==> src/rtl/urng_pkg.sv <==
// Shared definitions for the taus88 uniform random number generator bank:
// control states, taus88 shift/mask constants and the seed sanitizer.
package urng_pkg;

  typedef enum logic [1:0] {
    ST_IDLE   = 2'd0,
    ST_WARMUP = 2'd1,
    ST_RUN    = 2'd2
  } urng_state_e;

  // Golden-ratio salt that decorrelates the default seeds of each channel
  localparam logic [31:0] GOLDEN = 32'h9E3779B9;

  // Component 0 recurrence: mask, left shift, feedback shift, right shift
  localparam logic [31:0] S0_MASK = 32'hFFFFFFFE;
  localparam int          S0_SHL  = 12;
  localparam int          S0_FB   = 13;
  localparam int          S0_SHR  = 19;

  // Component 1 recurrence
  localparam logic [31:0] S1_MASK = 32'hFFFFFFF8;
  localparam int          S1_SHL  = 4;
  localparam int          S1_FB   = 2;
  localparam int          S1_SHR  = 25;

  // Component 2 recurrence
  localparam logic [31:0] S2_MASK = 32'hFFFFFFF0;
  localparam int          S2_SHL  = 17;
  localparam int          S2_FB   = 3;
  localparam int          S2_SHR  = 11;

  // Smallest legal value of each component and the bit forced to reach it
  localparam logic [31:0] S0_MIN = 32'd1;
  localparam logic [31:0] S1_MIN = 32'd7;
  localparam logic [31:0] S2_MIN = 32'd15;
  localparam logic [31:0] S0_FIX = 32'd2;
  localparam logic [31:0] S1_FIX = 32'd8;
  localparam logic [31:0] S2_FIX = 32'd16;

  // A component at or below its minimum would lock the recurrence at zero,
  // so force one bit above the masked-off region.
  function automatic logic [31:0] sanitize(input logic [1:0] sel, input logic [31:0] v);
    logic [31:0] r;
    r = v;
    case (sel)
      2'd0:    if (v <= S0_MIN) r = v | S0_FIX;
      2'd1:    if (v <= S1_MIN) r = v | S1_FIX;
      2'd2:    if (v <= S2_MIN) r = v | S2_FIX;
      default: r = v;
    endcase
    return r;
  endfunction

endpackage

==> src/rtl/taus88_core.sv <==
// One taus88 channel: three component registers, a seed write port and the
// combined word of the next state, so the caller can capture the output on
// the same edge that advances the generator.
module taus88_core
  import urng_pkg::*;
#(
  parameter logic [31:0] P0     = 32'hFFFFFFFF,
  parameter logic [31:0] P1     = 32'hCCCCCCCD,
  parameter logic [31:0] P2     = 32'h00FF00FF,
  parameter int          CH_IDX = 0
) (
  input  logic        clk,
  input  logic        resetn,
  input  logic        i_step,
  input  logic        i_seed_we,
  input  logic [1:0]  i_seed_sel,
  input  logic [31:0] i_seed_data,
  output logic [31:0] o_next_word
);

  localparam logic [31:0] SALT = 32'(CH_IDX) * GOLDEN;
  localparam logic [31:0] RST0 = sanitize(2'd0, P0 ^ SALT);
  localparam logic [31:0] RST1 = sanitize(2'd1, P1 ^ SALT);
  localparam logic [31:0] RST2 = sanitize(2'd2, P2 ^ SALT);

  logic [31:0] r_s0, r_s1, r_s2;
  logic [31:0] w_n0, w_n1, w_n2;

  assign w_n0 = ((r_s0 & S0_MASK) << S0_SHL) ^ (((r_s0 << S0_FB) ^ r_s0) >> S0_SHR);
  assign w_n1 = ((r_s1 & S1_MASK) << S1_SHL) ^ (((r_s1 << S1_FB) ^ r_s1) >> S1_SHR);
  assign w_n2 = ((r_s2 & S2_MASK) << S2_SHL) ^ (((r_s2 << S2_FB) ^ r_s2) >> S2_SHR);

  assign o_next_word = w_n0 ^ w_n1 ^ w_n2;

  // Component registers: seed writes take priority, otherwise advance on step
  always_ff @(posedge clk or negedge resetn) begin
    if (!resetn) begin
      r_s0 <= RST0;
      r_s1 <= RST1;
      r_s2 <= RST2;
    end else if (i_seed_we) begin
      case (i_seed_sel)
        2'd0:    r_s0 <= sanitize(2'd0, i_seed_data);
        2'd1:    r_s1 <= sanitize(2'd1, i_seed_data);
        2'd2:    r_s2 <= sanitize(2'd2, i_seed_data);
        default: ;
      endcase
    end else if (i_step) begin
      r_s0 <= w_n0;
      r_s1 <= w_n1;
      r_s2 <= w_n2;
    end
  end

endmodule

==> src/rtl/taus_urng_bank.sv <==
// Multi-channel taus88 bank: control FSM (idle / warm-up / run), warm-up
// discard counter, registered output word and valid/ready handshake.
module taus_urng_bank
  import urng_pkg::*;
#(
  parameter int          NUM_CH     = 2,
  parameter int          OUT_W      = 32,
  parameter int          WARMUP     = 4,
  parameter int          AUTO_START = 1,
  parameter logic [31:0] P0         = 32'hFFFFFFFF,
  parameter logic [31:0] P1         = 32'hCCCCCCCD,
  parameter logic [31:0] P2         = 32'h00FF00FF,
  localparam int         CHW        = (NUM_CH > 1) ? $clog2(NUM_CH) : 1
) (
  input  logic                    clk,
  input  logic                    resetn,
  input  logic                    start,
  input  logic                    stop,
  input  logic                    seed_valid,
  output logic                    seed_ready,
  input  logic [CHW-1:0]          seed_chan,
  input  logic [1:0]              seed_sel,
  input  logic [31:0]             seed_data,
  output logic [NUM_CH*OUT_W-1:0] out_data,
  output logic                    out_valid,
  input  logic                    out_ready,
  output logic                    busy
);

  localparam logic [7:0] WARMUP_CNT = 8'(WARMUP);
  localparam urng_state_e RST_STATE = (AUTO_START == 0) ? ST_IDLE :
                                      ((WARMUP == 0) ? ST_RUN : ST_WARMUP);

  urng_state_e r_state, w_state_nxt;
  logic [7:0]  r_cnt, w_cnt_nxt;
  logic [NUM_CH*OUT_W-1:0] r_out_data, w_out_nxt;
  logic        r_out_valid, w_valid_nxt;
  logic        w_step, w_load;
  logic [31:0] w_words [NUM_CH];

  assign seed_ready = (r_state == ST_IDLE);
  assign busy       = (r_state == ST_WARMUP) || (r_state == ST_RUN);
  assign out_data   = r_out_data;
  assign out_valid  = r_out_valid;

  for (genvar c = 0; c < NUM_CH; c++) begin : g_ch
    logic w_seed_we;
    assign w_seed_we = seed_valid && seed_ready && (seed_chan == CHW'(c));

    taus88_core #(
      .P0     (P0),
      .P1     (P1),
      .P2     (P2),
      .CH_IDX (c)
    ) u_core (
      .clk         (clk),
      .resetn      (resetn),
      .i_step      (w_step),
      .i_seed_we   (w_seed_we),
      .i_seed_sel  (seed_sel),
      .i_seed_data (seed_data),
      .o_next_word (w_words[c])
    );

    assign w_out_nxt[c*OUT_W +: OUT_W] = w_words[c][31 -: OUT_W];
  end

  // Next state: warm-up steps WARMUP times then spends one cycle moving to
  // RUN; RUN steps whenever the output slot is free; stop overrides all.
  always_comb begin
    w_state_nxt = r_state;
    w_cnt_nxt   = r_cnt;
    w_step      = 1'b0;
    w_load      = 1'b0;
    w_valid_nxt = r_out_valid;
    case (r_state)
      ST_IDLE: begin
        w_valid_nxt = 1'b0;
        if (start) w_state_nxt = (WARMUP == 0) ? ST_RUN : ST_WARMUP;
      end
      ST_WARMUP: begin
        if (r_cnt == WARMUP_CNT) begin
          w_state_nxt = ST_RUN;
          w_cnt_nxt   = 8'd0;
        end else begin
          w_step    = 1'b1;
          w_cnt_nxt = r_cnt + 8'd1;
        end
      end
      ST_RUN: begin
        if (!r_out_valid || out_ready) begin
          w_step      = 1'b1;
          w_load      = 1'b1;
          w_valid_nxt = 1'b1;
        end
      end
      default: w_state_nxt = ST_IDLE;
    endcase
    if (stop) begin
      w_state_nxt = ST_IDLE;
      w_cnt_nxt   = 8'd0;
      w_step      = 1'b0;
      w_load      = 1'b0;
      w_valid_nxt = 1'b0;
    end
  end

  // State and warm-up counter registers
  always_ff @(posedge clk or negedge resetn) begin
    if (!resetn) begin
      r_state <= RST_STATE;
      r_cnt   <= 8'd0;
    end else begin
      r_state <= w_state_nxt;
      r_cnt   <= w_cnt_nxt;
    end
  end

  // Output word register and its valid flag
  always_ff @(posedge clk or negedge resetn) begin
    if (!resetn) begin
      r_out_data  <= '0;
      r_out_valid <= 1'b0;
    end else begin
      r_out_valid <= w_valid_nxt;
      if (w_load) r_out_data <= w_out_nxt;
    end
  end

endmodule

==> config.mk <==
export PLATFORM = ihp-sg13g2
export DESIGN_NAME = taus_urng_bank
export DESIGN_NICKNAME = d
export VERILOG_FILES = /design/src/rtl/urng_pkg.sv /design/src/rtl/taus88_core.sv /design/src/rtl/taus_urng_bank.sv
export SDC_FILE = /design/constraint.sdc
export NUM_CORES = 1
export LEC_CHECK = 0
export ABC_AREA = 1
export BUFFER_PORTS_ARGS = -buffer_cell sg13g2_buf_2
export CORE_ASPECT_RATIO = 1.2
export CORE_MARGIN = 24
export CORE_UTILIZATION = 30
export CTS_BUF_LIST = sg13g2_buf_4 sg13g2_buf_8
export DETAILED_ROUTE_END_ITERATION = 12
export PLACE_DENSITY = 0.53
export SETUP_SLACK_MARGIN = 0.1
export SKIP_CTS_REPAIR_TIMING = 1
export SLEW_MARGIN = 20
export SYNTH_ARGS = -nofsm -noshare
export SYNTH_HDL_FRONTEND = slang
export SYNTH_SLANG_ARGS = --single-unit
==> constraint.sdc <==
create_clock -name clk -period 1.8 [get_ports clk]
set_clock_uncertainty 0.15 [all_clocks]
set_input_delay 0.27 -clock clk [delete_from_list [all_inputs] [get_ports clk]]
set_output_delay 0.27 -clock clk [all_outputs]
set_load 0.05 [all_outputs]
==> metrics.cfg, run 1 <==
[timing]
whs_ns = 0.03522
rsz0062_at_grt = yes
final.setup.tns_ns = 0
hold_viol = 0
worst_pin_slew_ns = 0.3501
drv_slew = 0
drv_fanout = 0
max_freq_ghz = 0.6279
post-route-period-util_pct = 88.48
maxSlewHeadroom_pct = 86.04
setup_viol = 0
period_needed_ns = 1.593

[cells_and_area]
area_growth_pct = 12.89
finalCoreUtilization_pct = 34.28
nets = 1810
final_area_sq_um = 27100
n_antenna_cell = 0
drive_above_1_share_pct = 14.19
final_cell_mix = o21ai_1, nand2_1, dfrbpq_1, xnor2_1, buf_2
final_common_cell = o21ai_1

[cts]
h-tree-depth = 3
cts.sinks = 251
clk_pin_slew_ns = 0.04
clkLatencyLatePin_ns = 0.29
root_buffer = buf_8
cts_buffers = 41
cts_tree = done
clock_path_buffers = 3

[setup_path]
critPathSlowestCell = dfrbpq_1
cp.arrival_ns = 1.62
worstPathRequired_ns = 1.82
startpoint_type = flop
crit_fanout = 8
crit_chain = nor2_2 -> nand2_2 -> buf_1 -> nor2_2 -> buf_2 -> buf_8 -> buf_2 -> nand2_1 -> inv_1 -> a21o_1 -> o21ai_1
crit_path_end_kind = flop
slowest_delay_ns = 0.23
path_class = reg2reg

[detailed_routing]
drtIter0Drc = 505
via_per_inst = 6.218
finalWirelength_um = 62060
drt_first_pass_iters = 5
antenna_left = 0
wire_per_inst_um = 35.08
vias = 10999
drc = 0

[flow_run]
drv_cap = 0

[yosys]
synth.avg_cell_area_sq_um = 15.99
seq_area_frac_synth_pct = 51.22
synth_seq_cells = 251
yosys_warnings = 1
syn_area_sq_um = 24010
synth_fp_nets = 1542
ys_types = 25
synthCells = 1501

[floorplanning]
core_sq_um = 79070
die_w_um = 306.2
initial_core_util_pct = 30.36
die_y_um = 357.9
die-area_sq_um = 109600
io-pin-count = 108
rows = 81
nWellTaps = 0

[place]
io_buffers = 106
gp_congestion = 0.5235
dpl.hpwl_um = 51330
place_area_sq_um = 25990

[global_routing]
antenna_found_initial = 0
grt_max_degree = 9
grt_pass1_wl_um = 89040
grt_usage_pct = 7.319
grt_pass1_vias = 11376
grt_overflow = 0

[status]
status = completed

[pwr]
cellPowerDensity_nw_per_um2 = 1008
power.total_w = 0.02733
leakage_nw = 3373
ir_worst_vdd_v = 0.02911

[hold_path]
min-delay-path-class = in2reg

## area by class of cell
cell class | count | area, sq um
fillers | 5201 | 51960
flip-flops and latches | 251 | 12300
inverters | 123 | 687.7
clock inverters | 2 | 16.33
clock buffers | 41 | 967.1
repair buffers | 315 | 3083
multi-input cells | 1037 | 10050
## cell families after synthesis
family / Yosys count / synth area share (%)
compound gates: 416 / 16.17
simple gates: 407 / 12.63
flops: 251 / 51.22
buf+inv: 213 / 7.021
xor+xnor: 212 / 12.82
mux: 2 / 0.1511
## power by group
group	internal (W)	switching, W
clock network	0.00169	0.00148
logic	0.00457	0.00693
registers	0.0111	0.00156
## per-stage QoR
step,setup slack (ns),cells
5_1_grt,0.1047,1769
4_1_cts,0.04395,1766
3_5_place_dp,0.06442,1723
6_report,0.2073,1769
3_3_place_gp,0.1050,1723
2_1_floorplan,0.1631,1501
## worst max-delay path: cells and delay by family (launching register included)
family                 cells  cell delay (ns)
buffers and inverters      5             0.54
AND/OR/NAND/NOR            4             0.30
AO/OA/AOI/OAI              2             0.24
flip-flops                 1             0.23
## path summary, 6_finish.rpt
path                              startpoint                endpoint  slack [ns]  cells past startpoint
worst min-delay path                    stop                r_cnt[5]        0.04                      4
max in group asynchronous             resetn            out_data[51]        0.83                      3
worst min register to register  out_data[17]            out_data[17]        0.14                      2
worst max-delay path              r_state[1]  g_ch[1].u_core.r_s0[9]        0.21                     11
worst max register to register    r_state[1]  g_ch[1].u_core.r_s0[9]        0.21                     11
min in group asynchronous             resetn            out_data[15]        0.25                      2
## cells in the mapped netlist
master / n / area share, %
o21ai_1: 268 / 10
nand2_1: 263 / 8.0
dfrbpq_1: 251 / 51
xnor2_1: 162 / 9.8
a21oi_1: 119 / 4.5
inv_1: 119 / 2.7
nor2_1: 111 / 3.4
xor2_1: 50 / 3.0
buf_2: 36 / 1.4
buf_4: 30 / 1.8
a21o_1: 28 / 1.5
buf_1: 20 / 0.60
nand3_1: 9 / 0.34
nor2b_1: 9 / 0.34
nor3_1: 6 / 0.23
buf_8: 4 / 0.39
nor2_2: 3 / 0.14
inv_2: 2 / 0.060
inv_4: 2 / 0.091
mux2_1: 2 / 0.15
nand2_2: 2 / 0.091
nand3b_1: 2 / 0.11
a21oi_2: 1 / 0.060
nand2b_1: 1 / 0.038
nor4_1: 1 / 0.045
## state kept, by name, summed over array words and instances, names as in the netlist
signal,cells
g_ch.u_core.r_s0,62
r_cnt,8
r_state,2
g_ch.u_core.r_s2,56
g_ch.u_core.r_s1,58
out_data,64
out_valid,1
## metal layers
metal   vias to the layer above  wire length (um)  GRT usage [%]  share of wire, %
Metal1                     5589                 -              -                 -
Metal3                      184             30480          12.94                49
Metal5                        -                 8              0             0.013
Metal2                     5224             30490          16.64                49
Metal4                        2              1084       0.007800               1.7
Note: power is estimated with default switching activity, not from simulation.
==> run 2, diff against run 1 <==
- BUFFER_PORTS_ARGS: -buffer_cell sg13g2_buf_2 -> -buffer_cell sg13g2_buf_4
==> run 2 against run 1 <==
  * Fmax hardly changed
  * Sequential cell count stayed put
  * Routed wire length is 0.48% lower
  * Setup slack hardly changed
  * Via count is 1.4% lower
  * Core utilization is 0.60 points higher
  * Critical path depth is 2 lower
  * Sequential share of layout area is 0.77 points lower
  * Die area stayed put
  * Critical endpoint is now g_ch[1].u_core.r_s2[28]
==> metrics.cfg, run 2 (synthesized netlist as in run 1, its figures left out) <==
[status]
status = completed

[cts]
clock_path_buffers = 3  ; unchanged
clk_pin_slew_ns = 0.03  ; about the same
clkLatencyLatePin_ns = 0.29  ; about the same
root_buffer = buf_8
cts_buffers = 41  ; unchanged
cts_tree = done
cts.sinks = 251  ; unchanged
h-tree-depth = 3  ; unchanged

[place]
dp_slack_ns = -0.1102  ; -0.1746 ns
gp_congestion = 0.5199  ; -0.69%
place_area_sq_um = 26400  ; +1.6%
dpl.hpwl_um = 50890  ; -0.86%
io_buffers = 106  ; unchanged

[hold_path]
min-delay-path-class = in2async

[detailed_routing]
vias = 10846  ; -1.4%
drc = 0  ; unchanged
wl_metal4_um = 1156  ; +6.6%
via_per_inst = 6.145  ; -1.2%
wl_metal3_um = 30450  ; about the same
wl_metal2_um = 30150  ; -1.1%
drt_first_pass_iters = 4  ; -1
top_layer_used = Metal5
drtIter0Drc = 593  ; +17%
antenna_left = 0  ; unchanged
finalWirelength_um = 61770  ; -0.48%
wire_per_inst_um = 35.00  ; -0.25%

[pwr]
ir_worst_vdd_v = 0.03889  ; +34%
leakage_nw = 3358  ; -0.44%
cellPowerDensity_nw_per_um2 = 998.2  ; -1.0%

[global_routing]
grt_pass1_wl_um = 88850  ; -0.21%
grt_overflow = 0  ; unchanged
grt_pass1_vias = 11298  ; -0.69%
grt_max_degree = 9  ; unchanged
antenna_found_initial = 0  ; unchanged
grt_usage_pct = 7.334  ; +0.016 points

[timing]
fin_ws_ns = 0.2072  ; -0.00005400 ns
hold_viol = 0  ; unchanged
maxSlewHeadroom_pct = 86.98  ; +0.95 points
period_needed_ns = 1.593  ; +0.00005400 ns
max_freq_ghz = 0.6278  ; about the same
drv_fanout = 0  ; unchanged
setup_viol = 0  ; unchanged
post-route-period-util_pct = 88.49  ; about the same
worst_pin_slew_ns = 0.3264  ; -0.02371 ns
drv_slew = 0  ; unchanged
rsz0062_at_grt = yes

[floorplanning]
die_y_um = 357.9  ; unchanged
rows = 81  ; unchanged
io-pin-count = 108  ; unchanged
core_sq_um = 79070  ; unchanged
nWellTaps = 0  ; unchanged
initial_core_util_pct = 30.36  ; unchanged
die_w_um = 306.2  ; unchanged
die-area_sq_um = 109600  ; unchanged

[cells_and_area]
nets = 1806  ; -0.22%
n_antenna_cell = 0  ; unchanged
largest_reg_flops = 64  ; unchanged
drive_above_1_share_pct = 14.39  ; +0.20 points
final_cell_mix = o21ai_1, nand2_1, dfrbpq_1, xnor2_1, buf_1
final_area_sq_um = 27580  ; +1.8%
area_growth_pct = 14.88
final_common_cell = o21ai_1

[setup_path]
crit_fanout = 8  ; unchanged
startpoint_type = flop
slowest_delay_ns = 0.29  ; +0.06 ns
critPathSlowestCell = nor2_1
path_common_cell = nor2_2
worstSetupStartpoint = r_state[0]
critical_path.endpoint = g_ch[1].u_core.r_s2[28]
crit_chain = inv_2 -> nor2_2 -> nand2_2 -> nor2_2 -> inv_1 -> buf_1 -> nor2_1 -> a21o_1 -> o21ai_1
cp.arrival_ns = 1.62  ; about the same
reg2reg_to = g_ch[1].u_core.r_s2[28]
reg2reg_setup_slack_ns = 0.21  ; about the same
worstPathRequired_ns = 1.82  ; about the same
rr_startpoint = r_state[0]
path_class = reg2reg
r2r_cells = 9  ; -2
crit_path_end_kind = flop

[flow_run]
drv_cap = 0  ; unchanged

==> run 2: how the worst min path moves through the flow <==
| stage | endpoint | cells past startpoint | start |
|---|---|---|---|
| CTS | r_cnt[4] | 2 | stop |
| detailed placement | r_cnt[2] | 2 | r_cnt[2] |
| floorplan | g_ch[1].u_core.r_s1[21] | 2 | g_ch[1].u_core.r_s1[21] |
| global placement | out_data[17] | 2 | out_data[17] |
| global route | out_data[22] | 1 | resetn |
| finish | out_data[22] | 1 | resetn |
==> run 2: per-stage QoR <==
stage / TNS (ns) / total power, W / instances / hold slack [ns] / utilization (%)
after detailed placement: -0.9159 / 0.02438 / 1715 / 0.1321 / 33.39
final: 0 / 0.02753 / 1765 / 0.04311 / 34.88
after global placement: 0 / 0.02428 / 1711 / 0.1304 / 33.35
after floorplan: 0 / 0.01990 / 1501 / 0.1173 / -
after CTS: -0.06386 / 0.02756 / 1758 / -0.03107 / 34.63
after global routing: 0 / 0.02913 / 1765 / 0.003733 / 34.88
==> run 2: final cells by class <==
cell class	count	area, sq um
clock inverter	2	16.33
multi-input combinational	1037	10060
sequential	251	12300
timing repair buffer	311	3549
clock buffer	41	967.1
inverter	123	691.3
fill	5131	51490
==> run 2: power by group <==
group          switching (W)  total [W]  internal (W)
logic                0.00689     0.0117       0.00479
clock network        0.00148    0.00317       0.00169
registers            0.00158     0.0127        0.0111
==> run 2: worst max-delay path: cells and delay by family (launching register included) <==
kind,cells,cell delay [ns]
flip-flops,1,0.21
AO/OA/AOI/OAI,2,0.23
buffers and inverters,3,0.33
AND/OR/NAND/NOR,4,0.56
==> run 2: layer usage <==
metal	GRT usage, %	up-vias
Metal5	0	-
Metal4	0.06240	2
Metal3	13.04	140
Metal2	16.54	5126
Metal1	-	5578
==> run 3, diff against run 2 <==
- RECOVER_POWER: default -> 50
==> run 3 against run 2 <==
  * Fmax shrank 2.6%
  * Via count is essentially flat
  * Combinational power is essentially flat
  * Global-route usage is the same
==> metrics.cfg, run 3 (synthesized netlist as in run 1, its figures left out) <==
[status]
status = completed

[cts]
root_buffer = buf_8
clock_path_buffers = 3  ; unchanged
cts_tree = done
clkLatencyLatePin_ns = 0.29  ; about the same
h-tree-depth = 3  ; unchanged
clk_pin_slew_ns = 0.03  ; about the same
cts.sinks = 251  ; unchanged
cts_buffers = 41  ; unchanged

[global_routing]
grt_usage_pct = 7.334  ; unchanged
grt_pass1_vias = 11298  ; unchanged
grt_pass1_wl_um = 88850  ; unchanged
antenna_found_initial = 0  ; unchanged
grt_max_degree = 9  ; unchanged
grt_overflow = 0  ; unchanged

[pwr]
power.total_w = 0.02732  ; -0.75%
p_switching_w = 0.009924  ; -0.23%
cellPowerDensity_nw_per_um2 = 1002  ; +0.34%
clkPwrFrac_pct = 11.6  ; about the same
combinationalPowerShare_pct = 42.0  ; -0.4 points
p_int_w = 0.01740  ; -1.0%
ir_worst_vdd_v = 0.03938  ; +1.3%
switching_share_pct = 36.32  ; +0.19 points
p_seq_share_pct = 46.3  ; +0.2 points
leakage_nw = 3364  ; +0.19%

[detailed_routing]
wire_per_inst_um = 34.97  ; about the same
via_per_inst = 6.148  ; about the same
finalWirelength_um = 61730  ; about the same
vias = 10851  ; +0.046%
antenna_left = 0  ; unchanged
drt_first_pass_iters = 4  ; unchanged
drtIter0Drc = 582  ; -1.9%
drc = 0  ; unchanged

[timing]
worst_pin_slew_ns = 0.3372  ; +0.01074 ns
final.setup.tns_ns = 0  ; unchanged
drv_fanout = 0  ; unchanged
post-route-period-util_pct = 90.88  ; +2.4 points
rsz0062_at_grt = yes
max_freq_ghz = 0.6113  ; -2.6%
whs_ns = 0.04847  ; +0.005361 ns
maxSlewHeadroom_pct = 86.55  ; -0.43 points
setup_viol = 0  ; unchanged
period_needed_ns = 1.636  ; +0.04304 ns
drv_slew = 0  ; unchanged
hold_viol = 0  ; unchanged

[flow_run]
drv_cap = 0  ; unchanged

[place]
place_area_sq_um = 26400  ; unchanged
io_buffers = 106  ; unchanged
gp_congestion = 0.5199  ; unchanged
dpl.hpwl_um = 50890  ; unchanged

[cells_and_area]
fillCellCount = 5165  ; +0.66%
final_cell_mix = o21ai_1, nand2_1, dfrbpq_1, buf_1, xnor2_1
area_growth_pct = 13.63
largest_reg_flops = 64  ; unchanged
final_area_sq_um = 27280  ; -1.1%
n_antenna_cell = 0  ; unchanged
drive_above_1_share_pct = 11.67  ; -2.7 points
final_common_cell = o21ai_1
multi_input_area_sq_um = 10050  ; about the same
seqCellArea_sq_um = 12300  ; about the same
nets = 1806  ; unchanged

[floorplanning]
nWellTaps = 0  ; unchanged
die_y_um = 357.9  ; unchanged
die-area_sq_um = 109600  ; unchanged
io-pin-count = 108  ; unchanged
initial_core_util_pct = 30.36  ; unchanged
core_sq_um = 79070  ; unchanged
die_w_um = 306.2  ; unchanged
rows = 81  ; unchanged

[setup_path]
critPathSlowestCell = dfrbpq_1
startpoint_type = flop
path_class = reg2reg
crit_family = buffers and inverters
slowest_delay_ns = 0.23  ; -0.06 ns
path_buf_inv = 5  ; +2
crit_chain = inv_2 -> nor2_2 -> nand2_2 -> nor2_2 -> inv_1 -> buf_2 -> buf_1 -> buf_2 -> a21o_1 -> o21ai_1
crit_fanout = 8  ; unchanged
cp.arrival_ns = 1.64  ; +0.02 ns
crit_path_end_kind = flop
worstPathRequired_ns = 1.81  ; about the same

[hold_path]
min-delay-path-class = in2reg

-- run 3: cell types whose count changed in the layout (fill, tap and decap cells not counted) --
cell,change
buf_1,+46
buf_4,-31
buf_2,-12
buf_8,-3
dfrbpq_1,+1
dfrbpq_2,-1
nor2_1,+1
nor2_2,-1
-- run 3: power groups by stage --
stage / Sequential [W] / Clock (W) / Combinational (W)
after floorplan: 0.0132 / 0 / 0.00674
after global placement: 0.0127 / 0 / 0.0115
after detailed placement: 0.0128 / 0 / 0.0116
after CTS: 0.0127 / 0.00319 / 0.0117
after global routing: 0.0129 / 0.00341 / 0.0126
final: 0.0127 / 0.00318 / 0.0115
-- run 3: cell type report --
class	instances	area share (%)
timing repair buffer	311	11.93
multi-input combinational	1037	36.85
clock inverter	2	0.05986
sequential	251	45.09
clock buffer	41	3.545
inverter	123	2.534
-- run 3: worst paths after layout --
path	start	end	slack (ns)	cells after the start
worst max-delay path	r_state[0]	g_ch[1].u_core.r_s0[10]	0.16	10
worst min-delay path	stop	r_cnt[7]	0.05	4
worst max register to register	r_state[0]	g_ch[1].u_core.r_s0[10]	0.16	10
worst min register to register	out_data[30]	out_data[30]	0.14	2
max in group asynchronous	resetn	g_ch[1].u_core.r_s1[24]	0.46	5
min in group asynchronous	resetn	out_data[22]	0.10	1
-- run 3: through the flow --
stage | util [%] | cells | worst slack [ns]
2_1_floorplan | - | 1501 | 0.1631
3_3_place_gp | 33.35 | 1711 | 0.1173
3_5_place_dp | 33.39 | 1715 | -0.1102
4_1_cts | 34.63 | 1758 | -0.02659
5_1_grt | 34.50 | 1765 | 0.04801
6_report | 34.50 | 1765 | 0.1642
-- run 3: per-layer routing --
layer | GRT usage, % | vias up | wire length (um)
Metal1 | - | 5583 | -
Metal2 | 16.54 | 5118 | 30150
Metal3 | 13.04 | 150 | 30440
Metal4 | 0.06240 | 0 | 1138
Metal5 | 0 | - | 0
-- run 3: worst min-delay path, cell delays in order --
cell	delay [ns]
buf_4	0.09
inv_4	0.03
o21ai_1	0.04
nor2b_1	0.03
